<file path="config.mk">
export PLATFORM = ihp-sg13g2
export DESIGN_NAME = stm1_frame_aligner
export DESIGN_NICKNAME = d
export VERILOG_FILES = /design/src/rtl/stm1_frame_aligner_pkg.sv /design/src/rtl/stm1_frame_aligner_pos_counter.sv /design/src/rtl/stm1_frame_aligner.sv
export SDC_FILE = /design/constraint.sdc
export NUM_CORES = 1
export LEC_CHECK = 0
export BUFFER_PORTS_ARGS = -buffer_cell sg13g2_buf_4
export CORE_ASPECT_RATIO = 0.9
export CORE_MARGIN = 20
export CORE_UTILIZATION = 60
export CTS_CLUSTER_SIZE = 6
export DETAILED_ROUTE_END_ITERATION = 16
export PLACE_DENSITY = 0.82
export SKIP_CTS_REPAIR_TIMING = 1
export SLEW_MARGIN = 10
export SYNTH_ARGS = -nofsm -noshare
export SYNTH_HDL_FRONTEND = slang
export SYNTH_SLANG_ARGS = --single-unit
</file>
<file path="constraint.sdc">
create_clock -name clk -period 2 [get_ports clk]
set_input_delay 0.5 -clock clk [delete_from_list [all_inputs] [get_ports clk]]
set_output_delay 0.5 -clock clk [all_outputs]
set_load 0.02 [all_outputs]
</file>
<file path="src/rtl/stm1_frame_aligner_pkg.sv">
// Shared constants and types for the STM-1 receive framing path.
// Holds frame geometry, framing bytes, alignment thresholds and the
// alignment state encoding used by the aligner and downstream stages.
package stm1_frame_aligner_pkg;

  localparam int unsigned STM1_LENGTH      = 270;
  localparam int unsigned STM1_WIDTH       = 9;
  localparam int unsigned STM1_FRAME_BYTES = STM1_LENGTH * STM1_WIDTH;

  localparam logic [7:0] STM1_A1_BYTE = 8'hF6;
  localparam logic [7:0] STM1_A2_BYTE = 8'h28;
  localparam logic [47:0] STM1_FRAME_WORD = {{3{STM1_A1_BYTE}}, {3{STM1_A2_BYTE}}};

  localparam int unsigned HIT_FRAMES  = 2;
  localparam int unsigned MISS_FRAMES = 4;
  localparam int unsigned LOF_FRAMES  = 24;

  localparam int unsigned HIT_W   = $clog2(HIT_FRAMES + 1);
  localparam int unsigned MISS_W  = $clog2(MISS_FRAMES + 1);
  localparam int unsigned LOF_W   = $clog2(LOF_FRAMES + 1);
  localparam int unsigned ROW_W   = 4;
  localparam int unsigned COL_W   = 9;
  localparam int unsigned TIMER_W = 12;

  // Column of the last A2 byte in row 0.
  localparam int unsigned CHECK_COL = 5;

  typedef enum logic [1:0] {
    ALIGN_HUNT,
    ALIGN_PRESYNC,
    ALIGN_SYNC
  } align_state_t;

endpackage

</file>
<file path="src/rtl/stm1_frame_aligner_pos_counter.sv">
// stm1_pos_counter: row/column position counter for a LENGTH x WIDTH frame.
// row_o/col_o give the position of the next byte to arrive. load_i sets that
// position directly (and wins over en_i); en_i advances it by one byte,
// wrapping col at LENGTH-1 and row at WIDTH-1.
// Ports: clk, rst (sync, active-high), en_i, load_i, load_row_i, load_col_i,
//        row_o, col_o.
module stm1_pos_counter
  import stm1_frame_aligner_pkg::*;
#(
  parameter int unsigned LENGTH = STM1_LENGTH,
  parameter int unsigned WIDTH  = STM1_WIDTH
) (
  input  logic             clk,
  input  logic             rst,
  input  logic             en_i,
  input  logic             load_i,
  input  logic [ROW_W-1:0] load_row_i,
  input  logic [COL_W-1:0] load_col_i,
  output logic [ROW_W-1:0] row_o,
  output logic [COL_W-1:0] col_o
);

  logic [ROW_W-1:0] row_q, row_d;
  logic [COL_W-1:0] col_q, col_d;

  // Next position: load, or step with col/row wrap.
  always_comb begin
    row_d = row_q;
    col_d = col_q;
    if (load_i) begin
      row_d = load_row_i;
      col_d = load_col_i;
    end else if (en_i) begin
      if (col_q == COL_W'(LENGTH - 1)) begin
        col_d = '0;
        row_d = (row_q == ROW_W'(WIDTH - 1)) ? '0 : row_q + ROW_W'(1);
      end else begin
        col_d = col_q + COL_W'(1);
      end
    end
  end

  always_ff @(posedge clk) begin
    if (rst) begin
      row_q <= '0;
      col_q <= '0;
    end else begin
      row_q <= row_d;
      col_q <= col_d;
    end
  end

  assign row_o = row_q;
  assign col_o = col_q;

endmodule

</file>
<file path="src/rtl/stm1_frame_aligner.sv">
// stm1_frame_aligner: hunts the A1A1A1A2A2A2 framing word in a raw STM-1
// byte stream, locks to the frame and tags each byte with row/col/SOF.
// Reports in-frame, out-of-frame and loss-of-frame status.
// Ports: clk, rst (sync, active-high), in_valid, in_data[7:0],
//        out_valid, out_data[7:0], out_sof, out_row[3:0], out_col[8:0],
//        in_frame, oof, lof. All outputs registered, 1 clk latency.
module stm1_frame_aligner
  import stm1_frame_aligner_pkg::*;
#(
  parameter int unsigned LENGTH = STM1_LENGTH,
  parameter int unsigned WIDTH  = STM1_WIDTH
) (
  input  logic             clk,
  input  logic             rst,
  input  logic             in_valid,
  input  logic [7:0]       in_data,
  output logic             out_valid,
  output logic [7:0]       out_data,
  output logic             out_sof,
  output logic [ROW_W-1:0] out_row,
  output logic [COL_W-1:0] out_col,
  output logic             in_frame,
  output logic             oof,
  output logic             lof
);

  localparam int unsigned FRAME_BYTES = LENGTH * WIDTH;

  align_state_t      state_q, state_d;
  logic [39:0]       hist_q;
  logic [47:0]       window;
  logic [HIT_W-1:0]  hit_q, hit_d;
  logic [MISS_W-1:0] miss_q, miss_d;
  logic [TIMER_W-1:0] timer_q, timer_d;
  logic [LOF_W-1:0]  lof_cnt_q, lof_cnt_d;
  logic [LOF_W-1:0]  sync_cnt_q, sync_cnt_d;
  logic              lof_d;
  logic [ROW_W-1:0]  pos_row;
  logic [COL_W-1:0]  pos_col;
  logic              match, check_pt, timer_wrap, sync_d, pos_load;

  // Last five bytes plus the current one form the 6-byte match window.
  assign window     = {hist_q, in_data};
  assign match      = (window == STM1_FRAME_WORD);
  assign check_pt   = (pos_row == '0) && (pos_col == COL_W'(CHECK_COL));
  assign timer_wrap = (timer_q == TIMER_W'(FRAME_BYTES - 1));
  assign timer_d    = timer_wrap ? '0 : timer_q + TIMER_W'(1);
  assign sync_d     = (state_d == ALIGN_SYNC);

  // A hunt match makes the current byte the last A2, so the next is col+1.
  assign pos_load = in_valid && (state_q == ALIGN_HUNT) && match;

  stm1_pos_counter #(
    .LENGTH (LENGTH),
    .WIDTH  (WIDTH)
  ) u_pos (
    .clk        (clk),
    .rst        (rst),
    .en_i       (in_valid),
    .load_i     (pos_load),
    .load_row_i (ROW_W'(0)),
    .load_col_i (COL_W'(CHECK_COL + 1)),
    .row_o      (pos_row),
    .col_o      (pos_col)
  );

  // Alignment next-state and hit/miss counters.
  always_comb begin
    state_d = state_q;
    hit_d   = hit_q;
    miss_d  = miss_q;
    case (state_q)
      ALIGN_HUNT: begin
        if (match) begin
          state_d = ALIGN_PRESYNC;
          hit_d   = HIT_W'(1);
          miss_d  = '0;
        end
      end
      ALIGN_PRESYNC: begin
        if (check_pt) begin
          if (match) begin
            if (hit_q != HIT_W'(HIT_FRAMES)) hit_d = hit_q + HIT_W'(1);
            if (hit_d == HIT_W'(HIT_FRAMES)) begin
              state_d = ALIGN_SYNC;
              miss_d  = '0;
            end
          end else begin
            state_d = ALIGN_HUNT;
            hit_d   = '0;
          end
        end
      end
      ALIGN_SYNC: begin
        if (check_pt) begin
          if (match) begin
            miss_d = '0;
          end else begin
            if (miss_q != MISS_W'(MISS_FRAMES)) miss_d = miss_q + MISS_W'(1);
            if (miss_d == MISS_W'(MISS_FRAMES)) begin
              state_d = ALIGN_HUNT;
              hit_d   = '0;
              miss_d  = '0;
            end
          end
        end
      end
      default: state_d = ALIGN_HUNT;
    endcase
  end

  // LOF: count frame periods out of frame to set, in frame to clear.
  always_comb begin
    lof_cnt_d  = lof_cnt_q;
    sync_cnt_d = sync_cnt_q;
    lof_d      = lof;
    if (sync_d && (state_q != ALIGN_SYNC)) begin
      lof_cnt_d = '0;
    end else if (oof && timer_wrap && (lof_cnt_q != LOF_W'(LOF_FRAMES))) begin
      lof_cnt_d = lof_cnt_q + LOF_W'(1);
      if (lof_cnt_d == LOF_W'(LOF_FRAMES)) lof_d = 1'b1;
    end
    if (state_q != ALIGN_SYNC) begin
      sync_cnt_d = '0;
    end else if (timer_wrap && (sync_cnt_q != LOF_W'(LOF_FRAMES))) begin
      sync_cnt_d = sync_cnt_q + LOF_W'(1);
      if (sync_cnt_d == LOF_W'(LOF_FRAMES)) lof_d = 1'b0;
    end
  end

  // State, counters and output registers; everything holds on idle cycles.
  always_ff @(posedge clk) begin
    if (rst) begin
      state_q    <= ALIGN_HUNT;
      hist_q     <= '0;
      hit_q      <= '0;
      miss_q     <= '0;
      timer_q    <= '0;
      lof_cnt_q  <= '0;
      sync_cnt_q <= '0;
      out_valid  <= 1'b0;
      out_data   <= '0;
      out_sof    <= 1'b0;
      out_row    <= '0;
      out_col    <= '0;
      in_frame   <= 1'b0;
      oof        <= 1'b1;
      lof        <= 1'b0;
    end else begin
      out_valid <= in_valid;
      if (in_valid) begin
        state_q    <= state_d;
        hist_q     <= window[39:0];
        hit_q      <= hit_d;
        miss_q     <= miss_d;
        timer_q    <= timer_d;
        lof_cnt_q  <= lof_cnt_d;
        sync_cnt_q <= sync_cnt_d;
        lof        <= lof_d;
        out_data   <= in_data;
        out_sof    <= sync_d && (pos_row == '0) && (pos_col == '0);
        out_row    <= sync_d ? pos_row : '0;
        out_col    <= sync_d ? pos_col : '0;
        in_frame   <= sync_d;
        oof        <= !sync_d;
      end
    end
  end

endmodule

</file>
# [After elaboration in Yosys (flattened, before gate mapping)]
# Index checks and enable logic that the tools add are counted.
[totals] in_bits=11 elab_cells=120 ramBits=0 rom_bits=0 n_memories=0 reg_bits=108 latch_bits=0
[op_classes] muxes=48 div=0 n_mul=0 magnitude_cmp=0 n_reduce_logical=23 shift=0 n_bitwise=0 n_eq_ne=24 n_addsub=7
[op_table] cell="equality test 48 bit, second input constant" count=1
[op_table] cell="2-to-1 mux 3 bit" count=13
[op_table] cell="2-to-1 mux 2 bit" count=17
[op_table] cell="2-to-1 mux 5 bit" count=4
[op_table] cell="2-to-1 mux 9 bit" count=2
[op_table] cell="!= test 2 bit, second input constant" count=9
[op_table] cell="AND reduction 7 bit" count=2
[op_table] cell="adder 12 x 1 -> 12 bit, second input constant" count=1
[op_table] cell="equality test 12 bit, second input constant" count=1
[op_table] cell="2-to-1 mux 12 bit" count=1
[op_table] cell="case mux 2 bit (3 select lines)" count=2
[op_table] cell="adder 5 x 1 -> 5 bit, second input constant" count=2
[op_table] cell="equality test 5 bit, second input constant" count=2
[op_table] cell="!= test 5 bit, second input constant" count=2
[op_table] cell="adder 9 x 1 -> 9 bit, second input constant" count=1
[op_table] cell="equality test 9 x 3 -> 1 bit, second input constant" count=1
[op_table] cell="equality test 9 bit, second input constant" count=1
[op_table] cell="logical AND 1 bit" count=9
[op_table] cell="zero test 9 bit" count=1
[op_table] cell="case mux 3 bit (3 select lines)" count=1
[op_table] cell="2-to-1 mux 4 bit" count=2
[op_table] cell="equality test 2 bit, second input constant" count=3
[op_table] cell="2-to-1 mux 1 bit" count=6
[op_table] cell="AND reduction 2 bit" count=3
[op_table] cell="13 further kinds" count=15

# [Longest topological paths before layout]
# Gate-level depths: netlist of run 1.
[logic_depth] ltp_word=16 depth_mapped=9 depth_no_buf=6

# [Hierarchy]
# Synthesis of run 1 repeated with hierarchy kept, for this count alone.
[unflattened] cells_unflattened=630 hier_area_um2=9598.1
[by_module_without_submodules] module="stm1_frame_aligner" area_per_inst_um2=8130.2 n_inst=1 cells_per_inst=533
[by_module_without_submodules] module="stm1_pos_counter" area_per_inst_um2=1467.8 n_inst=1 cells_per_inst=97

# [Worst setup path after synthesis of run 1]
# Ideal clock, no wire load.
[synth_path] kind="input to register" from="in in_data[7]" to="reg miss_q[0]" arrival_ps=1507 required_ps=1878 setup_time_ps=122 slack_ps=372 cell_stages=7 path_cell_list="or2_1 > nor4_1 > and4_1 > buf_4 > nand2_2 > a221oi_1 > mux2_1"
[synth_via] elab_chain_cells=4
[synth_lines] element="start: declaration" line="stm1_frame_aligner.sv:16" rtl="input logic [7:0] in_data,"
[synth_lines] element="equality test 48 bit (*)" line="stm1_frame_aligner.sv:44" rtl="assign match = (window == STM1_FRAME_WORD);"
[synth_lines] element="2-to-1 mux 3 bit" line="stm1_frame_aligner.sv:96" rtl="if (match) begin"
[synth_lines] element="2-to-1 mux 3 bit" line="stm1_frame_aligner.sv:95" rtl="if (check_pt) begin"
[synth_lines] element="case mux 3 bit (3 select lines)" line="stm1_frame_aligner.sv:72" rtl="case (state_q)"
[synth_lines] element="end signal: assignment" line="stm1_frame_aligner.sv:155" rtl="miss_q <= miss_d;"
[synth_lines] element="end: declaration" line="stm1_frame_aligner.sv:33" rtl="logic [MISS_W-1:0] miss_q, miss_d;"
# Every way passes the cells marked *; elsewhere a longest branch is shown, timed or not. The select of a mux whose other input is x is not followed.
# A chain may end at the register's enable or synchronous reset.

==> results.toml, run 1 <==
[run_status]
status = "finished, violations left"
violations = "max-fanout violations"

[power_and_ir_drop]
peakVddDrop_mv = 3.97
leakage_nw = 305
p_per_area_nw_per_um2 = 374

[final_layout]
final_cell_area_um2 = 10600
num-fill-cells = 679
antennaDiodeCount = 0
area.sequential_um2 = 4850
nets = 717
drive_gt1_share_pct = 9.07
utilization_pct = 72.3
multi_input_area_um2 = 3670
synthToLayoutAreaGrowth_pct = 16.7

[yosys]
netlist_area_um2 = 9100
yosysSeqAreaShare_pct = 53.3
yosysTopAreaCell = "dfrbpq_1"
yosysWarnings = 1
netlist_instances = 557
synth_top_area_share_pct = 53.3
synth.most_common_cell = "nand2_1"
ys_seq_elements = 99
synthDistinctLibCells = 37
synth_area_leaders = "dfrbpq_1, nand2_1, a21oi_1"
synth_ff_type = "dfrbpq_1"
synthTopCellsByCount = "nand2_1, dfrbpq_1, a21oi_1"
avgSynthCellArea_um2 = 16.3

[drt]
wl_per_cell_um = 20.3
drc = 0
firstDrtPassIters = 4
vias = 4006
wl_mm = 14.5
antenna_left = 0
viasPerCell = 5.59
drtIter0Drc = 137

[clock_tree]
numCtsBuffers = 17
clk_latency_ns = 0.34
root_buffer = "buf_4"
cts_tree = "built"
clk_path_buf_depth = 2
cts.sinks = 99
htreeDepth = 4
cts.clk_slew.worst_paths_ns = 0.04

[timing]
tightest_slew_ns = 0.292
drv_fanout = 1
fin_skew_ns = 0.0140
hold_viol = 0
setup_viol = 0
rsz0062_at_grt = "false"
max_freq_mhz = 614
fin_crit_ns = 1.63
whs_ns = 0.286
fin_crit_sh_pct = 81.4
fin_tns_setup_ns = 0
max-slew-margin-rel_pct = 88.4
report.final.slew_viol_count = 0

[floorplan]
chipWidth_um = 170
nWellTaps = 0
die-area_um2 = 26600
pin_count = 37
row_count = 30
core_area_um2 = 14700
dieHeight_um = 157
start_util_pct = 61.9

[grt]
grt_pass1_wl_mm = 24.3
grt_pass1_vias = 4084
antenna_found_initial = 0
overflow = 0
grt_max_degree = 17
grtUsageTotal_pct = 7.85

[worst_setup_path]
cp_max_fo = 8
cp-end-kind = "flip-flop"
critical_path_class = "reg -> reg"
critPathArrivalTime_ns = 1.84
critPathLaunchType = "flip-flop"
cp_top_family = "simple AND/OR/NAND/NOR gates"
cp.required_ns = 2.21
cp_slowest_cell = "and4_1"
max_stage_delay_ns = 0.30
critPathBufInv = 1
path_cells = "or2_1, nor4_1, and4_1, a22oi_1, nand3b_1, buf_1, o21ai_1"

[flow_run]
drv_cap = 0

[worst_hold_path]
hp-class = "reg -> reg"

[place]
place.gp.congestion = 0.525
placed_cell_area_um2 = 10200
dp_hpwl_mm = 11.5
io_buffers = 36
-- report_power, final --
part           switching (mW)  total, mW  internal, mW
clock                   0.485       1.11         0.624
sequential             0.0159       2.72          2.70
combinational          0.0951      0.146        0.0509
total                   0.596       3.97          3.38
-- flip-flops by register name, indices dropped and copies added (netlist names), 3 cells and up --
name,flops
out_row,4
hist_q,33
u_pos.col_o,9
out_data,7
timer_q,12
sync_cnt_q,5
u_pos.row_o,4
lof_cnt_q,5
out_col,9
miss_q,3
-- cells in the final DEF, fill, tap and decap left out, drive strengths merged, types with 2 or more instances in the layout --
master,n
a21o,4
a21oi,61
a22oi,5
and2,12
and3,6
and4,4
buf,92
dfrbpq,99
inv,33
mux2,3
nand2,118
nand2b,19
nand3,12
nand3b,5
nand4,9
nor2,40
nor2b,8
nor3,8
nor4,16
o21ai,22
or2,9
or4,2
tiehi,99
xnor2,21
xor2,9
-- tightest hold or removal path, stage by stage, from the launching register on --
cell	delay, ns
dfrbpq_1	0.18
nand2_1	0.04
o21ai_1	0.04
-- routing by layer --
layer,global-route usage (%),wire length [µm],part of all wire [%]
Metal2,21.0,7900,54
Metal3,11.6,6260,43
Metal4,0.0176,358,2.5
Metal5,0,0,0
-- metrics by stage --
| step | power (mW) | instances | setup slack (ns) |
|---|---|---|---|
| 6_report | 3.97 | 717 | 0.372 |
| 2_1_floorplan | 2.84 | 655 | 0.372 |
| 3_3_place_gp | 2.89 | 687 | 0.0742 |
| 5_1_grt | 4.09 | 717 | 0.213 |
| 3_5_place_dp | 2.89 | 687 | 0.0210 |
| 4_1_cts | 4.00 | 717 | 0.356 |
-- final timing paths --
| check | startpoint | endpoint | slack, ns | cells after the start |
|---|---|---|---|---|
| max | out_data[4]$_SDFFE_PP0P_ | out_col[7]$_SDFFE_PP0P_ | 0.37 | 7 |
| min | out_col[1]$_SDFFE_PP0P_ | out_col[1]$_SDFFE_PP0P_ | 0.29 | 2 |
| max reg2reg | out_data[4]$_SDFFE_PP0P_ | out_col[7]$_SDFFE_PP0P_ | 0.37 | 7 |
| min reg2reg | out_col[1]$_SDFFE_PP0P_ | out_col[1]$_SDFFE_PP0P_ | 0.29 | 2 |
-- logic make-up after synthesis --
family | count (synthesis) | share of synthesized area, %
other cells | 1 | 0.0797
buf+inv | 63 | 6.28
simple gates | 268 | 25.4
mux | 3 | 0.598
compound gates | 93 | 9.59
flops | 99 | 53.3
xor+xnor | 30 | 4.78
-- final cells by class --
class / count / area share (%)
timing repair buffer: 75 / 7.62
clock buffer: 17 / 3.69
sequential: 99 / 45.7
inverter: 20 / 1.02
multi-input combinational: 394 / 34.6
clock inverter: 13 / 0.666
tie: 99 / 6.76
Power figures use the tool's default switching activity.
==> run 2, diff against run 1 <==
--- a/config.mk
+++ b/config.mk
@@ -8,10 +8,10 @@
 export BUFFER_PORTS_ARGS = -buffer_cell sg13g2_buf_4
 export CORE_ASPECT_RATIO = 0.9
 export CORE_MARGIN = 20
-export CORE_UTILIZATION = 60
+export CORE_UTILIZATION = 54
 export CTS_CLUSTER_SIZE = 6
 export DETAILED_ROUTE_END_ITERATION = 16
-export PLACE_DENSITY = 0.82
+export PLACE_DENSITY = 0.78
 export SKIP_CTS_REPAIR_TIMING = 1
 export SLEW_MARGIN = 10
 export SYNTH_ARGS = -nofsm -noshare
==> constraint.sdc (replaced) <==
create_clock -name clk -period 1.35 [get_ports clk]
set_input_delay 0.3375 -clock clk [delete_from_list [all_inputs] [get_ports clk]]
set_output_delay 0.3375 -clock clk [all_outputs]
set_load 0.02 [all_outputs]
==> run 2 against run 1 <==
Net effect:
- worst hold slack got worse by 0.12 ns
- first-iteration DRC count rose by 48%
- largest power group unchanged
- combinational power rose by 79%
- the flow finishes with violations (max-fanout violations, negative setup slack)
- clock-buffer cell count did not move
- clock skew fell by 0.0074 ns
- die area rose by 8.3%
- non-clock buffer count rose by 84
==> results.toml, run 2 (synthesis results as in run 1) <==
[run_status]
status = "finished, violations left"
violations = "max-fanout violations, negative setup slack"

[grt]
overflow = 0
grt_pass1_wl_mm = 26.9
antenna_found_initial = 0
grtUsageTotal_pct = 8.03
grt_max_degree = 17
grt_pass1_vias = 4419

[drt]
dr_wl_metal3_mm = 6.92
firstDrtPassIters = 4
antenna_left = 0
vias = 4276
wl_metal4_um = 488
viasPerCell = 5.34
drtIter0Drc = 203
drc = 0
wl_per_cell_um = 20.7
metal2Wirelength_mm = 9.17
wl_mm = 16.6

[timing]
whs_ns = 0.171
report.final.slew_viol_count = 0
tightest_slew_ns = 0.233
hold_viol = 0
rsz0062_at_grt = "true"
fin_crit_ns = 1.43
fin_ws_ns = -0.0780
fin_skew_ns = 0.00652
drv_fanout = 1
fin_crit_sh_pct = 106
max_freq_mhz = 700
setup_viol = 19
fin_tns_setup_ns = -0.924
max-slew-margin-rel_pct = 90.7

[place]
io_buffers = 36
dp_hpwl_mm = 13.0
place.gp.congestion = 0.489
pre_cts_ws_ns = -0.197

[clock_tree]
numCtsBuffers = 17
clk_path_buf_depth = 2
htreeDepth = 4
clk_latency_ns = 0.34
cts.sinks = 99
cts.clk_slew.worst_paths_ns = 0.04
root_buffer = "buf_4"
cts_tree = "built"

[power_and_ir_drop]
leakage_nw = 351
p_total_mw = 5.95
peakVddDrop_mv = 8.74
p_per_area_nw_per_um2 = 519

[floorplan]
start_util_pct = 57.0
chipWidth_um = 177
pin_count = 37
dieHeight_um = 163
nWellTaps = 0
core_area_um2 = 16000
row_count = 31
die-area_um2 = 28900

[final_layout]
nets = 801
antennaDiodeCount = 0
synthToLayoutAreaGrowth_pct = 25.8
top_register = "hist_q"
largest_reg_flops = 33
utilization_pct = 71.7
layout.cells.most_common = "nand2_1"
final_cell_mix = "nand2_1, buf_1, tiehi, dfrbpq_1, a21oi_1"
reg.largest.list = "hist_q (33), timer_q (12)"
drive_gt1_share_pct = 12.4

[worst_setup_path]
critPathLaunchType = "flip-flop"
critPathArrivalTime_ns = 1.65
cp-end-kind = "flip-flop"
cp.required_ns = 1.57
critical_path_class = "reg -> reg"
cp_max_fo = 5

[worst_hold_path]
hp-class = "in -> reg"

[flow_run]
drv_cap = 0
## run 2: cell count changes in the layout (fill, tap and decap cells not counted), moves of 3 or more
cell	delta
dfrbpq_2	+3
a21oi_1	-3
buf_1	+70
dfrbpq_1	-3
nor4_2	+6
buf_2	+8
buf_8	+5
nor4_1	-6
a21oi_2	+3
## run 2: path summary, 6_finish.rpt
| path | end | startpoint | slack (ns) | cells past startpoint |
|---|---|---|---|---|
| max | miss_q[0]$_SDFFE_PP0P_ | u_pos.col_o[8]$_SDFFE_PP0P_ | -0.08 | 7 |
| max reg2reg | miss_q[0]$_SDFFE_PP0P_ | u_pos.col_o[8]$_SDFFE_PP0P_ | -0.08 | 7 |
| min reg2reg | out_col[4]$_SDFFE_PP0P_ | out_col[4]$_SDFFE_PP0P_ | 0.29 | 2 |
| min | out_data[3]$_SDFFE_PP0P_ | in_data[3] | 0.17 | 3 |
## run 2: metal layers
metal / up-vias / part of all wire (%) / track usage (%)
Metal2: 1872 / 55 / 21.0
Metal3: 109 / 42 / 12.2
Metal5: - / 0 / 0
Metal4: 0 / 2.9 / 0
Metal1: 2295 / - / -
## run 2: final cells by class
class / count / area (µm²)
Clock buffer: 17 / 392
Multi-Input combinational cell: 394 / 3780
Clock inverter: 13 / 70.8
Inverter: 20 / 109
Tie cell: 99 / 719
Fill cell: 701 / 4530
Sequential cell: 99 / 4860
Timing Repair Buffer: 159 / 1520
## run 2: power breakdown
part | switching [mW] | internal (mW)
sequential | 0.0147 | 4.00
combinational | 0.163 | 0.0974
clock | 0.743 | 0.924
## run 2: per-stage QoR
stage                     cell area [µm²]  cells
after detailed placement            10800    760
after global placement              10800    760
final                               11400    801
after global routing                11400    801
after floorplan                      9860    655
after CTS                           11200    790
## run 2: worst max-delay path, stage by stage, from the launching register on
cell	delay, ns
dfrbpq_1	0.18
nor4_2	0.17
and4_2	0.25
and2_2	0.14
nand3_1	0.10
a221oi_1	0.19
buf_2	0.13
mux2_1	0.16
==> run 3, diff against run 2 <==
--- a/config.mk
+++ b/config.mk
@@ -8,10 +8,10 @@
 export BUFFER_PORTS_ARGS = -buffer_cell sg13g2_buf_4
 export CORE_ASPECT_RATIO = 0.9
 export CORE_MARGIN = 20
-export CORE_UTILIZATION = 54
+export CORE_UTILIZATION = 64
 export CTS_CLUSTER_SIZE = 6
 export DETAILED_ROUTE_END_ITERATION = 16
-export PLACE_DENSITY = 0.78
+export PLACE_DENSITY = 0.87
 export SKIP_CTS_REPAIR_TIMING = 1
 export SLEW_MARGIN = 10
 export SYNTH_ARGS = -nofsm -noshare
==> constraint.sdc (replaced) <==
create_clock -name clk -period 1.8 [get_ports clk]
set_input_delay 0.45 -clock clk [delete_from_list [all_inputs] [get_ports clk]]
set_output_delay 0.45 -clock clk [all_outputs]
set_load 0.02 [all_outputs]
==> run 3 against run 2 <==
Net effect:
- the run ends with max-fanout violations unresolved
- core utilization rose by 5.9 points
- sequential share of layout area increased by 3.1 points
- die area decreased by 12%
- critical endpoint is now out_row[3]$_SDFFE_PP0P_
- clock skew is 0.0015 ns lower
- final area decreased by 7.0%
- via count fell by 4.2%
- fmax fell by 8.1%
- register-to-register slack better by 0.32 ns
- clock power fell by 26%
- setup slack gained 0.32 ns
- global-route usage rose by 0.31 points
- largest cell class unchanged
==> results.toml, run 3 (synthesis results as in run 1) <==
[power_and_ir_drop]
leakage_nw = 251
p_per_area_nw_per_um2 = 416
peakVddDrop_mv = 8.74

[place]
place.gp.congestion = 0.506
io_buffers = 36
dp_hpwl_mm = 11.6
placed_cell_area_um2 = 10200
pre_cts_ws_ns = -0.0358

[timing]
fin_crit_ns = 1.55
max-slew-margin-rel_pct = 88.3
fin_skew_ns = 0.00506
drv_fanout = 1
tightest_slew_ns = 0.292
report.final.slew_viol_count = 0
fin_ws_ns = 0.246
rsz0062_at_grt = "false"
whs_ns = 0.284
setup_viol = 0
hold_viol = 0
max_freq_mhz = 643
fin_tns_setup_ns = 0
fin_crit_sh_pct = 86.4

[grt]
busiest_layer = "Metal2"
antenna_found_initial = 0
grt_use_metal4_pct = 0.125
grt_use_metal3_pct = 12.1
grtUsageTotal_pct = 8.34
grt_pass1_wl_mm = 25.0
grt_max_degree = 17
grt_pass1_vias = 4074
overflow = 0
gr-usage-metal2_pct = 22.5

[worst_setup_path]
cp_max_fo = 5
critPathArrivalTime_ns = 1.76
critPathBufInv = 1
critical_path_class = "reg -> reg"
max_stage_delay_ns = 0.26
cp-end-kind = "flip-flop"
cp_slowest_cell = "nor4_1"
critPathLaunchType = "flip-flop"
cp.required_ns = 2.01
path_cells = "or2_1, nor4_1, and4_1, a22oi_1, nand3b_1, buf_1, o21ai_1"
cp_top_family = "simple AND/OR/NAND/NOR gates"

[drt]
drc = 0
viasPerCell = 5.69
antenna_left = 0
firstDrtPassIters = 4
vias = 4097
wl_mm = 15.1
wl_per_cell_um = 21.0
drtIter0Drc = 259

[floorplan]
pin_count = 37
chipWidth_um = 166
start_util_pct = 66.3
dieHeight_um = 153
row_count = 29
nWellTaps = 0
die-area_um2 = 25400
core_area_um2 = 13700

[clock_tree]
root_buffer = "buf_4"
clk_path_buf_depth = 2
numCtsBuffers = 17
cts.sinks = 99
cts.clk_slew.worst_paths_ns = 0.04
cts_tree = "built"
htreeDepth = 4
clk_latency_ns = 0.34

[final_layout]
largest_reg_flops = 33
nets = 720
drive_gt1_share_pct = 9.03
layout.cells.most_common = "nand2_1"
antennaDiodeCount = 0
num-fill-cells = 576
synthToLayoutAreaGrowth_pct = 17.0
final_cell_area_um2 = 10700
final_cell_mix = "nand2_1, dfrbpq_1, tiehi, a21oi_1, buf_1"
reg.largest.list = "hist_q (33), timer_q (12)"
top_register = "hist_q"

[run_status]
status = "finished, violations left"
violations = "max-fanout violations"

[worst_hold_path]
hp-class = "in -> reg"

[flow_run]
drv_cap = 0
-- run 3: per-stage QoR --
step	instances	utilization, %	total power [mW]
2_1_floorplan	655	-	3.16
3_3_place_gp	690	74.2	3.21
3_5_place_dp	690	74.2	3.21
4_1_cts	720	77.6	4.45
5_1_grt	720	77.6	4.54
6_report	720	77.6	4.43
-- run 3: final cells by class --
class / count / area, µm² / area share, %
Timing Repair Buffer: 78 / 836 / 7.85
Multi-Input combinational cell: 394 / 3670 / 34.5
Clock buffer: 17 / 392 / 3.68
Inverter: 20 / 109 / 1.02
Sequential cell: 99 / 4850 / 45.5
Tie cell: 99 / 719 / 6.75
Clock inverter: 13 / 70.8 / 0.664
-- run 3: final timing paths --
kind	from	end	slack [ns]	cells past startpoint
worst max register to register	hist_q[7]$_SDFFE_PP0P_	out_row[3]$_SDFFE_PP0P_	0.25	7
worst min-delay path	in_data[7]	hist_q[7]$_SDFFE_PP0P_	0.28	3
worst min register to register	out_row[0]$_SDFFE_PP0P_	out_row[0]$_SDFFE_PP0P_	0.29	2
worst max-delay path	hist_q[7]$_SDFFE_PP0P_	out_row[3]$_SDFFE_PP0P_	0.25	7
-- run 3: where the power goes --
group / total (mW) / switching [mW] / internal, mW
logic: 0.165 / 0.107 / 0.0572
registers: 3.02 / 0.0179 / 3.00
clock network: 1.24 / 0.548 / 0.693
total: 4.43 / 0.673 / 3.75
-- run 3: metal layers --
metal	wire, µm	vias up	part of all wire (%)
Metal5	46	-	0.30
Metal3	6210	136	41
Metal4	583	4	3.9
Metal1	-	2136	-
Metal2	8250	1821	55
-- run 3: worst reg2reg max path, delay by kind of cell (launching register included) --
| kind | cells | stage delay (ns) |
|---|---|---|
| flip-flops | 1 | 0.21 |
| AO/OA/AOI/OAI | 2 | 0.23 |
| AND/OR/NAND/NOR | 4 | 0.82 |
| buffers and inverters | 1 | 0.15 |
